`src/rtl/hack_pkg.sv`:
```
// Shared definitions for the Hack memory arbiter slice.
//   HACK_AW / HACK_DW : default word address / data widths of the Hack data memory
//   arb_state_t       : arbiter FSM encoding (ST_ARB, ST_LOCK1)
//   M_CPU / M_SCAN    : master indices into the per-master packed arrays
package hack_pkg;
    localparam int HACK_AW = 15;
    localparam int HACK_DW = 16;
    localparam int NUM_M   = 2;
    localparam int M_CPU   = 0;
    localparam int M_SCAN  = 1;

    typedef enum logic {
        ST_ARB   = 1'b0,
        ST_LOCK1 = 1'b1
    } arb_state_t;
endpackage

```
`src/rtl/hack_rr_pick2.sv`:
```
// Combinational 2-way round-robin picker.
//   req[1:0]   : request vector
//   last       : index of the master granted most recently
//   grant[1:0] : one-hot grant (or zero when nobody requests)
// On a tie the master that was NOT granted last wins.
module hack_rr_pick2 (
    input  logic [1:0] req,
    input  logic       last,
    output logic [1:0] grant
);
    always_comb begin
        grant = 2'b00;
        case (req)
            2'b01:   grant = 2'b01;
            2'b10:   grant = 2'b10;
            2'b11:   grant = last ? 2'b01 : 2'b10;
            default: grant = 2'b00;
        endcase
    end
endmodule

```
`src/rtl/hack_mem_arbiter.sv`:
```
// Two-master arbiter in front of the single-port Hack data memory.
// Master 0 = CPU data port, master 1 = display scanout (may lock for bursts).
//   clk, rst_n            : clock, asynchronous active-low reset
//   mX_req/we/addr/wdata  : master request, held until mX_gnt
//   mX_gnt                : combinational accept, at most one per cycle
//   mX_rvalid/mX_rdata    : read return, exactly one cycle after the grant
//   m1_lock               : scanout burst lock, sampled with m1_req
//   mem_addr/we/wdata     : to the memory-map mux (zero when idle)
//   mem_rdata             : memory read data, one cycle after the address
// Optional (macro ARB_STATS_EN): stat_clr input and saturating 16-bit
// counters stat_m0_gnts, stat_m1_gnts, stat_conflicts.
module hack_mem_arbiter
    import hack_pkg::*;
#(
    parameter int AW        = HACK_AW,
    parameter int DW        = HACK_DW,
    parameter int MAX_BURST = 8
) (
    input  logic          clk,
    input  logic          rst_n,
`ifdef ARB_STATS_EN
    input  logic          stat_clr,
    output logic [15:0]   stat_m0_gnts,
    output logic [15:0]   stat_m1_gnts,
    output logic [15:0]   stat_conflicts,
`endif
    input  logic          m0_req,
    input  logic          m0_we,
    input  logic [AW-1:0] m0_addr,
    input  logic [DW-1:0] m0_wdata,
    output logic          m0_gnt,
    output logic          m0_rvalid,
    output logic [DW-1:0] m0_rdata,
    input  logic          m1_req,
    input  logic          m1_we,
    input  logic [AW-1:0] m1_addr,
    input  logic [DW-1:0] m1_wdata,
    input  logic          m1_lock,
    output logic          m1_gnt,
    output logic          m1_rvalid,
    output logic [DW-1:0] m1_rdata,
    output logic [AW-1:0] mem_addr,
    output logic          mem_we,
    output logic [DW-1:0] mem_wdata,
    input  logic [DW-1:0] mem_rdata
);
    localparam logic [7:0] MAXB = 8'(MAX_BURST);

    logic [NUM_M-1:0]         req, we;
    logic [NUM_M-1:0][AW-1:0] addr;
    logic [NUM_M-1:0][DW-1:0] wdata;

    assign req   = {m1_req, m0_req};
    assign we    = {m1_we, m0_we};
    assign addr  = {m1_addr, m0_addr};
    assign wdata = {m1_wdata, m0_wdata};

    arb_state_t       state, state_nx;
    logic             last, last_nx;
    logic [7:0]       cnt, cnt_nx;
    logic [NUM_M-1:0] rr_gnt, gnt, g;
    logic             burst_go, exhausted;

    hack_rr_pick2 u_pick (
        .req   (req),
        .last  (last),
        .grant (rr_gnt)
    );

    assign burst_go  = (state == ST_LOCK1) && m1_req && m1_lock && (cnt < MAXB);
    assign exhausted = (state == ST_LOCK1) && (cnt == MAXB);

    always_comb begin
        gnt      = '0;
        state_nx = state;
        last_nx  = last;
        cnt_nx   = cnt;
        if (burst_go) begin
            gnt    = 2'b10;
            cnt_nx = cnt + 8'd1;
        end else begin
            // ARB, or the LOCK1 exit cycle which behaves as ARB; a burst that
            // ran out hands the slot to a waiting CPU regardless of last.
            state_nx = ST_ARB;
            cnt_nx   = '0;
            gnt      = (exhausted && m0_req) ? 2'b01 : rr_gnt;
            if (gnt[M_SCAN] && m1_lock) begin
                state_nx = ST_LOCK1;
                cnt_nx   = 8'd1;
            end
        end
        if (|gnt)
            last_nx = gnt[M_SCAN];
    end

    // Grants are combinational, so hold them off while reset is asserted.
    assign g = gnt & {NUM_M{rst_n}};

    always_ff @(posedge clk or negedge rst_n) begin
        if (!rst_n) begin
            state <= ST_ARB;
            last  <= 1'b1;
            cnt   <= '0;
        end else begin
            state <= state_nx;
            last  <= last_nx;
            cnt   <= cnt_nx;
        end
    end

    always_comb begin
        mem_addr  = '0;
        mem_we    = 1'b0;
        mem_wdata = '0;
        for (int i = 0; i < NUM_M; i++) begin
            if (g[i]) begin
                mem_addr  = addr[i];
                mem_we    = we[i];
                mem_wdata = wdata[i];
            end
        end
    end

    // Read return: valid one cycle behind the grant. Data passes straight
    // from the memory in the valid cycle and is held afterwards.
    logic [NUM_M-1:0]         rvld_q;
    logic [NUM_M-1:0][DW-1:0] rdata_q, rdata;

    always_ff @(posedge clk or negedge rst_n) begin
        if (!rst_n) begin
            rvld_q  <= '0;
            rdata_q <= '0;
        end else begin
            rvld_q <= g & ~we;
            for (int i = 0; i < NUM_M; i++)
                if (rvld_q[i]) rdata_q[i] <= mem_rdata;
        end
    end

    for (genvar i = 0; i < NUM_M; i++) begin : g_rd
        assign rdata[i] = rvld_q[i] ? mem_rdata : rdata_q[i];
    end

    assign m0_gnt    = g[M_CPU];
    assign m1_gnt    = g[M_SCAN];
    assign m0_rvalid = rvld_q[M_CPU];
    assign m1_rvalid = rvld_q[M_SCAN];
    assign m0_rdata  = rdata[M_CPU];
    assign m1_rdata  = rdata[M_SCAN];

`ifdef ARB_STATS_EN
    always_ff @(posedge clk or negedge rst_n) begin
        if (!rst_n) begin
            stat_m0_gnts   <= '0;
            stat_m1_gnts   <= '0;
            stat_conflicts <= '0;
        end else if (stat_clr) begin
            stat_m0_gnts   <= '0;
            stat_m1_gnts   <= '0;
            stat_conflicts <= '0;
        end else begin
            if (g[M_CPU] && stat_m0_gnts != 16'hFFFF)
                stat_m0_gnts <= stat_m0_gnts + 16'd1;
            if (g[M_SCAN] && stat_m1_gnts != 16'hFFFF)
                stat_m1_gnts <= stat_m1_gnts + 16'd1;
            if ((&req) && stat_conflicts != 16'hFFFF)
                stat_conflicts <= stat_conflicts + 16'd1;
        end
    end
`endif
endmodule

```
`config.mk`:
```
export PLATFORM = ihp-sg13g2
export DESIGN_NAME = hack_mem_arbiter
export DESIGN_NICKNAME = d
export VERILOG_FILES = /design/src/rtl/hack_pkg.sv /design/src/rtl/hack_rr_pick2.sv /design/src/rtl/hack_mem_arbiter.sv
export SDC_FILE = /design/constraint.sdc
export NUM_CORES = 1
export LEC_CHECK = 0
export ABC_AREA = 1
export BUFFER_PORTS_ARGS = -buffer_cell sg13g2_buf_2
export CORE_ASPECT_RATIO = 2
export CORE_MARGIN = 22
export CORE_UTILIZATION = 48
export CTS_BUF_LIST = sg13g2_buf_16
export DETAILED_ROUTE_END_ITERATION = 12
export GPL_TIMING_DRIVEN = 1
export PLACE_DENSITY = 0.92
export SYNTH_ARGS = -nofsm -noshare
export SYNTH_HDL_FRONTEND = slang
export SYNTH_SLANG_ARGS = --single-unit
```
`constraint.sdc`:
```
create_clock -name clk -period 2.8 [get_ports clk]
set_clock_uncertainty 0.2 [all_clocks]
set_input_delay 0.56 -clock clk [delete_from_list [all_inputs] [get_ports clk]]
set_output_delay 0.56 -clock clk [all_outputs]
set_load 0.01 [all_outputs]
```
-- Word-level counts from Yosys, hierarchy flattened
Cells that the tools add are included.
- register bits: 44
- input bits: 85
- output and inout bits: 68
- logic and storage cells: 37
- $add $sub $neg: 1
- magnitude comparators: 1
- eq/ne operators: 4
- mux-type cells: 15
- bitwise gates (word level): 3
- reductions and logical operators: 7
- operators with widths (operator ; count):
    $mux 16 ; 4
    $mux 15 ; 2
    $add 8x1->8 const B ; 1
    $eq 8x4->1 const B ; 1
    $lt 8x4->1 const B ; 1
    $mux 8 ; 1
    $logic_and 1x1->1 ; 6
    $mux 2 ; 3
    $pmux 2 s3 ; 1
    $and 2x2->2 ; 2
    $eq 2x2->1 const B ; 2
    $mux 1 ; 4
    $eq 2x1->1 const B ; 1
    $not 2->2 ; 1
    $reduce_or 2->1 ; 1

-- Longest topological paths before layout
Gate-level depths: netlist of run 1.
- depth in word-level cells: 8
- depth in mapped cells: 10

-- Modules after synthesis
Synthesis of run 1 repeated with hierarchy kept, for this count alone.
- cells, all modules: 227
- area total of the unflattened synthesis: 3841.1 sq um
- modules (own cells, without submodules) (module ; instances ; cells each ; area each (sq um) ; seq. area each (sq um)):
    hack_mem_arbiter ; 1 ; 222 ; 3795.7 ; 1959.6
    hack_rr_pick2 ; 1 ; 5 ; 45.4 ; 0.0

-- Worst setup path before layout of run 1
OpenSTA, ideal clock, no wires.
- path type: input to output
- start point: input m0_req
- end point: output mem_addr[0]
- arrival time: 1082 ps
- required time: 2040 ps
- setup slack: 958 ps
- stages on the path: 8
- path buffers: 1
- path through: nand2_2 -> nor2_2 -> nand2_2 -> nand2_2 -> nand2_2 -> buf_8 -> nand3_1 -> nand2_1
- cells in the longest elaborated chain, start to end: 7
- elaborated cells between the ends (all ways): 10
- those cells by class: eq/ne: 3; mux: 5; bitwise: 1; reduce/logical: 1
- RTL lines (what ; RTL line ; source):
    start, declared ; hack_mem_arbiter.sv:27 ; input logic m0_req,
    $eq 2x2->1 or $eq 2x1->1 (tied branches) ; hack_rr_pick2.sv:13 ; case (req)
    $pmux 2 s3 ; hack_rr_pick2.sv:13 ;
    $mux 2 * ; hack_mem_arbiter.sv:86 ; gnt = (exhausted && m0_req) ? 2'b01 : rr_gnt;
    $mux 2 * ; hack_mem_arbiter.sv:78 ; if (burst_go) begin
    $and 2x2->2 * ; hack_mem_arbiter.sv:97 ; assign g = gnt & {NUM_M{rst_n}};
    $mux 15 ; hack_mem_arbiter.sv:116 ; if (g[i]) begin
    $mux 15 * ; hack_mem_arbiter.sv:116 ;
    end, declared ; hack_mem_arbiter.sv:42 ; output logic [AW-1:0] mem_addr,
Every way passes the cells marked *; elsewhere a longest branch is shown, timed or not.

-- Final worst setup path of run 1
- start point: input m0_req
- end point: output mem_addr[14]
The elaborated chain is that of the path after synthesis.

==> results of run 1 <==
-- power breakdown --
part | switching [µW] | internal, µW | total [µW]
clock | 173 | 466 | 639
combinational | 169 | 173 | 342
sequential | 22.2 | 914 | 937
total | 364 | 1550 | 1920
-- layer usage --
| layer | global-route usage (%) | part of all wire (%) | vias to the layer above |
|---|---|---|---|
| Metal1 | - | - | 1092 |
| Metal2 | 22.4 | 51 | 971 |
| Metal3 | 13.1 | 45 | 77 |
| Metal4 | 0 | 4.0 | 0 |
| Metal5 | 0 | 0 | - |
-- placed cells by master (no fill, tap or decap), drive strengths merged --
master and count:
inv 9, nor3 4, a21oi 3, dfrbpq 40, nand3 32, nand2 74, mux2 32, buf 186
nand2b 1, nor2 7, nor2b 2
-- flip-flops by register name, indices dropped and copies added, names as in the netlist --
register and count:
last 1, state 1, rdata_q 32, cnt 4, rvld_q 2
-- area by class of cell --
class	instances	area (µm²)	share of cell area (%)
Inverter	9	67.1	1.20
Timing Repair Buffer	177	1560	27.9
Clock buffer	9	408	7.31
Sequential cell	40	1960	35.1
Multi-Input combinational cell	155	1590	28.5
-- worst paths after layout --
kind | from | to | slack [ns] | cells after the start
max | m0_req | mem_addr[14] | 0.50 | 12
max reg2reg | cnt[3] | last | 1.74 | 7
min | cnt[0] | cnt[0] | 0.10 | 1
min reg2reg | cnt[0] | cnt[0] | 0.10 | 1
min in group asynchronous | rst_n | rdata_q[31] | 0.40 | 1
max in group asynchronous | rst_n | rdata_q[27] | 0.88 | 6
-- through the flow --
stage	power, µW	instance area [µm²]
finish	1920	5580
global route	1980	5580
CTS	1930	5580
detailed placement	1280	5180
global placement	1270	5180
floorplan	1100	3870
-- worst max-delay path: cells and delay by family --
kind	cells	cell delay (ns)
buffers and inverters	5	0.53
AND/OR/NAND/NOR	7	0.44
-- logic make-up after synthesis --
| kind of cell | after synthesis |
|---|---|
| buffers and inverters | 23 |
| flip-flops | 40 |
| multiplexers | 32 |
| AO/OA/AOI/OAI | 3 |
| AND/OR/NAND/NOR | 120 |
==> flow_summary.ini, run 1 <==
[sta]
slew_headroom_pct = 90.2
slew_viol_final = 0
layout_min_cycle_time_ns = 2.30
tightest_slew_ns = 0.247
hold_slack_ns = 0.105
drv_fanout = 0
setup_viol = 0
hold_viol = 0
timing.final.crit_share_pct = 82.1
tns_ns = 0
fmax_mhz = 435
worst_slack_ns = 0.500
rsz0062_at_grt = false

[clock_network]
numCtsBuffers = 9
root_buffer = buf_16
cts_hold_buf = 0
path_clk_slew_ns = 0.02
post_cts_resized = 0
cts_setup_buffers = 0
clkLatencyLatePin_ns = 0.16
h-tree-depth = 3
cts_sinks = 40
cts_buffer_depth = 2
tritoncts = done

[drt]
metal4_length_um = 456
wl_per_cell_um = 29.2
wl_metal2_mm = 5.84
dr.pass1.iters = 4
ant_nets = 0
drcViolationCount = 0
metal3_length_mm = 5.08
wirelength_mm = 11.4
vias_per_cell = 5.49
routed-via-count = 2140
first_iter_violations = 125

[critical_path]
startpoint_type = input port
cp_data_required_time_ns = 2.04
crit_type = in2out
path_common_cell = nand2_2
path_max_fanout = 8
arrival_ns = 1.54
end_kind = output pin
crit_path_top_delay_cell = buf_1
crit_chain = buf_2 -> nand2_2 -> nor2_2 -> nand2_2 -> nand2b_1 -> nand2_2 -> inv_4 -> buf_1 -> buf_1 -> nand2_1 -> nand2_1 -> buf_2
max_stage_delay_ns = 0.19

[layout]
drive_gt1_share_pct = 44.9
syn2layout_area_growth_pct = 44.3
fin_util_pct = 70.7
finalNonFillerCells = 390
layout.nets = 477
nFillCells = 379
diodes = 0

[synth]
synth_nets = 303
yosysWarnings = 1
ys_types = 18
synthTopCellsByArea = dfrbpq_1, mux2_1, nand2_1, nand3_1, buf_8
synth.most_common_cell = nand2_1
yosysTopAreaCellShare_pct = 50.6
synth-simple-area-share_pct = 25.4
ys_ff_latch = 40
synth_commonest_cells = nand2_1, dfrbpq_1, mux2_1, nand3_1, buf_8
postSynthAreaPerCell_um2 = 17.8
synth_compound_area_share_pct = 0.703
yosysSeqAreaShare_pct = 50.6
synthCells = 218
synth-main-ff-cell = dfrbpq_1
syn_area_um2 = 3870
yosysTopAreaCell = dfrbpq_1
synth_xor_area_share_pct = 0
synth_comb_area_leader = simple AND/OR/NAND/NOR gates
muxShareOfSynthArea_pct = 15.0

[floorplanning]
nWellTaps = 0
die_area_um2 = 18400
die_y_um = 171
io_pins = 153
initial_utilization_pct = 49.0
num_rows = 33
dieWidth_um = 107
core_um2 = 7900

[grt]
grt_max_degree = 9
grt_pass1_vias = 2055
grt_overflow = 0
antenna_found_initial = 0
grt_pass1_wl_mm = 15.9
grt_usage_pct = 8.61

[flow_run]
maxCapViolations = 0

[placed_design]
place_congestion = 0.653
dpl_worst_slack_ns = 0.502
place_hpwl_mm = 9.77
port_buffers = 152
dp.cells = 381

[power]
vdd.ir_drop.worst_uv = 1190
p_leak_uw = 0.189
p_per_area_nw_per_um2 = 343

[hold_path]
min_path_type = reg2reg

[status]
outcome = complete, no violations
(Power assumes the default switching activity.)
==> run 2, diff against run 1 <==
--- a/config.mk
+++ b/config.mk
@@ -9,11 +9,11 @@
 export BUFFER_PORTS_ARGS = -buffer_cell sg13g2_buf_2
 export CORE_ASPECT_RATIO = 2
 export CORE_MARGIN = 22
-export CORE_UTILIZATION = 48
+export CORE_UTILIZATION = 40
 export CTS_BUF_LIST = sg13g2_buf_16
 export DETAILED_ROUTE_END_ITERATION = 12
 export GPL_TIMING_DRIVEN = 1
-export PLACE_DENSITY = 0.92
+export PLACE_DENSITY = 0.82
 export SYNTH_ARGS = -nofsm -noshare
 export SYNTH_HDL_FRONTEND = slang
 export SYNTH_SLANG_ARGS = --single-unit
==> constraint.sdc (replaced) <==
create_clock -name clk -period 2.1 [get_ports clk]
set_clock_uncertainty 0.2 [all_clocks]
set_input_delay 0.42 -clock clk [delete_from_list [all_inputs] [get_ports clk]]
set_output_delay 0.42 -clock clk [all_outputs]
set_load 0.01 [all_outputs]
==> run 2 against run 1 <==
  * Sequential power up 33%
  * Register-to-register slack worse by 0.78 ns
  * Clock power up 34%
  * Critical path type unchanged
  * Non-clock buffer count up 1
  * Combinational power up 34%
  * Cell count up 0.26%
  * Largest cell class unchanged
==> flow_summary.ini, run 2 (synthesis gave the netlist of run 1 again) <==
[status]
outcome = complete, no violations

[critical_path]
startpoint_type = input port
crit_type = in2out
end_kind = output pin
path_max_fanout = 8
arrival_ns = 1.25
cp_data_required_time_ns = 1.48

[power]
vdd.ir_drop.worst_uv = 1510
p_per_area_nw_per_um2 = 458
power_uw = 2560
p_leak_uw = 0.283

[floorplanning]
core_um2 = 9410
dieWidth_um = 114
die_y_um = 183
nWellTaps = 0
initial_utilization_pct = 41.1
io_pins = 153
die_area_um2 = 20800
num_rows = 36

[clock_network]
h-tree-depth = 3
post_cts_resized = 0
path_clk_slew_ns = 0.02
numCtsBuffers = 9
root_buffer = buf_16
clkLatencyLatePin_ns = 0.16
cts_sinks = 40
cts_buffer_depth = 2
cts_setup_buffers = 0
tritoncts = done
cts_hold_buf = 0

[sta]
layout_min_cycle_time_ns = 1.87
worst_slack_ns = 0.228
drv_fanout = 0
hold_viol = 0
tightest_slew_ns = 0.260
slew_headroom_pct = 89.6
timing.final.crit_share_pct = 89.1
rsz0062_at_grt = false
fmax_mhz = 534
tns_ns = 0
setup_viol = 0
slew_viol_final = 0

[drt]
wl_metal2_mm = 6.60
metal3_length_mm = 4.75
metal4_length_um = 318
wirelength_mm = 11.7
routed-via-count = 2065
ant_nets = 0
dr.pass1.iters = 4
drcViolationCount = 0
wl_per_cell_um = 29.8
first_iter_violations = 144
vias_per_cell = 5.28

[placed_design]
place_congestion = 0.605
place_hpwl_mm = 9.82
dpl_worst_slack_ns = 0.229
dp.cells = 382
port_buffers = 152

[layout]
drive_gt1_share_pct = 45.0
diodes = 0
syn2layout_area_growth_pct = 44.5
largest_reg_flops = 32
layout_common_cells = buf_2, nand2_1, dfrbpq_1
nFillCells = 502
regMostFlops = rdata_q
seqCellArea_um2 = 1960
final_common_cell = buf_2
layout.nets = 478
multiInputGateArea_um2 = 1590
finalNonFillerCells = 391
top_regs = rdata_q (32), cnt (4), rvld_q (2)

[hold_path]
min_path_type = reg2reg

[grt]
grt_pass1_vias = 2134
grt_usage_pct = 7.74
antenna_found_initial = 0
grt_pass1_wl_mm = 16.6
grt_max_degree = 9
grt_overflow = 0

[flow_run]
maxCapViolations = 0
## run 2: cell types whose count changed in the layout (fill, tap and decap cells not counted), sizes merged
cell / change
buf: +1
## run 2: report_power, final
part	total, µW	switching [µW]	internal, µW
registers	1250	31.2	1220
logic	457	226	232
clock network	854	232	621
## run 2: final timing paths
kind,startpoint,end,slack (ns),cells past startpoint
worst max-delay path,m1_req,mem_addr[5],0.23,9
worst min-delay path,cnt[0],cnt[0],0.10,1
worst max register to register,state,cnt[0],0.96,7
worst min register to register,cnt[0],cnt[0],0.10,1
max in group asynchronous,rst_n,rdata_q[11],0.73,4
min in group asynchronous,rst_n,rdata_q[19],0.49,2
## run 2: layer usage
| layer | track usage, % | share of wire [%] | vias up |
|---|---|---|---|
| Metal1 | - | - | 1099 |
| Metal3 | 10.7 | 41 | 40 |
| Metal5 | 0 | 0 | - |
| Metal4 | 0 | 2.7 | 0 |
| Metal2 | 21.5 | 57 | 926 |
## run 2: final cells by class
| cell class | instances | area share [%] |
|---|---|---|
| multi-input cells | 155 | 28.4 |
| clock buffers | 9 | 7.30 |
| inverters | 9 | 1.20 |
| repair buffers | 178 | 28.1 |
| flip-flops and latches | 40 | 35.0 |
## run 2: metrics by stage
step | hold slack (ns) | util (%) | area (µm²)
final | 0.105 | 59.5 | 5590
after global routing | 0.119 | 59.5 | 5590
after CTS | 0.103 | 59.5 | 5590
after detailed placement | 0.0957 | 55.1 | 5190
after global placement | 0.0944 | 55.1 | 5190
after floorplan | 0.0724 | - | 3870
## run 2: critical path, stage by stage
cell and delay, ns:
buf_2 0.08, inv_4 0.03, nor3_2 0.13, inv_2 0.07, nand2_2 0.07, buf_1 0.18
nand3_1 0.12, nand2_1 0.05, buf_2 0.09
==> run 3, diff against run 2 <==
--- a/config.mk
+++ b/config.mk
@@ -9,7 +9,7 @@
 export BUFFER_PORTS_ARGS = -buffer_cell sg13g2_buf_2
 export CORE_ASPECT_RATIO = 2
 export CORE_MARGIN = 22
-export CORE_UTILIZATION = 40
+export CORE_UTILIZATION = 44
 export CTS_BUF_LIST = sg13g2_buf_16
 export DETAILED_ROUTE_END_ITERATION = 12
 export GPL_TIMING_DRIVEN = 1
==> constraint.sdc (replaced) <==
create_clock -name clk -period 1.94 [get_ports clk]
set_clock_uncertainty 0.2 [all_clocks]
set_input_delay 0.388 -clock clk [delete_from_list [all_inputs] [get_ports clk]]
set_output_delay 0.388 -clock clk [all_outputs]
set_load 0.01 [all_outputs]
==> run 3 against run 2 <==
  * Worst setup slack got worse by 0.11 ns
  * Non-clock buffer count fell by 1
  * Combinational power rose by 8.5%
  * Power rose by 8.2%
  * Largest power group unchanged
==> flow_summary.ini, run 3 (synthesis gave the netlist of run 1 again) <==
[layout]
layout.nets = 477
layout_common_cells = buf_2, nand2_1, dfrbpq_1
final_common_cell = buf_2
syn2layout_area_growth_pct = 44.3
top_regs = rdata_q (32), cnt (4), rvld_q (2)
largest_reg_flops = 32
diodes = 0
drive_gt1_share_pct = 44.9
final_area_um2 = 5580
nFillCells = 431
fin_util_pct = 66.1
regMostFlops = rdata_q

[drt]
wl_per_cell_um = 29.7
ant_nets = 0
vias_per_cell = 5.40
wirelength_mm = 11.6
drcViolationCount = 0
dr.pass1.iters = 4
first_iter_violations = 125
routed-via-count = 2105

[sta]
slew_viol_final = 0
timing.final.crit_share_pct = 93.9
tns_ns = 0
setup_viol = 0
hold_viol = 0
fmax_mhz = 549
worst_slack_ns = 0.118
tightest_slew_ns = 0.238
slew_headroom_pct = 90.5
rsz0062_at_grt = false
layout_min_cycle_time_ns = 1.82
hold_slack_ns = 0.0980
drv_fanout = 0

[floorplanning]
die_y_um = 177
initial_utilization_pct = 45.8
core_um2 = 8450
nWellTaps = 0
num_rows = 34
io_pins = 153
dieWidth_um = 110
die_area_um2 = 19500

[power]
clockPowerShare_pct = 33.2
sw_frac_of_total_pct = 19.1
p_per_area_nw_per_um2 = 496
switchingPower_uw = 528
p_int_uw = 2240
comb_power_share_pct = 17.9
vdd.ir_drop.worst_uv = 1820
p_leak_uw = 0.224
seqPwrFrac_pct = 48.9

[critical_path]
crit_type = in2out
arrival_ns = 1.23
critPathBufInv = 4
startpoint_type = input port
path_max_fanout = 8
cp_data_required_time_ns = 1.35
cp_top_family = simple AND/OR/NAND/NOR gates
max_stage_delay_ns = 0.18
end_kind = output pin
crit_chain = buf_2 -> nand2_2 -> nor3_2 -> inv_2 -> nand2_2 -> buf_1 -> nand3_1 -> nand2_1 -> buf_2
crit_path_top_delay_cell = buf_1

[hold_path]
min_path_type = reg2reg

[placed_design]
dpl_worst_slack_ns = 0.109
place_hpwl_mm = 9.76
place_area_um2 = 5180
port_buffers = 152
place_congestion = 0.613

[clock_network]
path_clk_slew_ns = 0.02
post_cts_resized = 0
numCtsBuffers = 9
h-tree-depth = 3
cts_hold_buf = 0
clkLatencyLatePin_ns = 0.16
root_buffer = buf_16
tritoncts = done
cts_setup_buffers = 0
cts_sinks = 40
cts_buffer_depth = 2

[grt]
grt_usage_pct = 8.16
grt_max_degree = 9
grt_pass1_wl_mm = 16.3
antenna_found_initial = 0
grt_overflow = 0
grt_pass1_vias = 2051

[flow_run]
maxCapViolations = 0

[status]
outcome = complete, no violations
==> run 3: cell count changes in the layout (fill, tap and decap cells not counted) <==
cell,change
buf_2,-1
==> run 3: power by group through the flow <==
stage / registers [µW] / logic (µW) / clock network, µW
3_5_place_dp: 1360 / 496 / 0
2_1_floorplan: 1350 / 240 / 0
3_3_place_gp: 1350 / 482 / 0
5_1_grt: 1360 / 541 / 959
4_1_cts: 1350 / 507 / 929
6_report: 1350 / 496 / 920
==> run 3: final timing paths <==
check,slack [ns],cells past startpoint,to,from
setup / recovery,0.12,9,mem_wdata[8],m1_lock
hold reg to reg,0.1,1,cnt[0],cnt[0]
setup reg to reg,0.70,7,cnt[0],state
hold / removal,0.1,1,cnt[0],cnt[0]
min in group asynchronous,0.43,2,cnt[2],rst_n
max in group asynchronous,0.45,5,rdata_q[29],rst_n
==> run 3: cell type report <==
cell class | count | area [µm²] | area share [%]
repair buffers | 177 | 1560 | 27.9
flip-flops and latches | 40 | 1960 | 35.1
multi-input cells | 155 | 1590 | 28.5
clock buffers | 9 | 408 | 7.31
inverters | 9 | 67.1 | 1.20
==> run 3: metrics by stage <==
step                      total power, µW  cells
final                                2770    390
after global routing                 2860    390
after CTS                            2790    390
after detailed placement             1860    381
after global placement               1830    381
after floorplan                      1590    218
==> run 3: routing by layer <==
metal | vias to the layer above | GRT usage, % | share of wire [%] | routed length, µm
Metal3 | 41 | 10.9 | 39 | 4530
Metal2 | 967 | 23.4 | 59 | 6790
Metal5 | - | 0 | 0 | 0
Metal1 | 1097 | - | - | -
Metal4 | 0 | 0 | 2.2 | 260
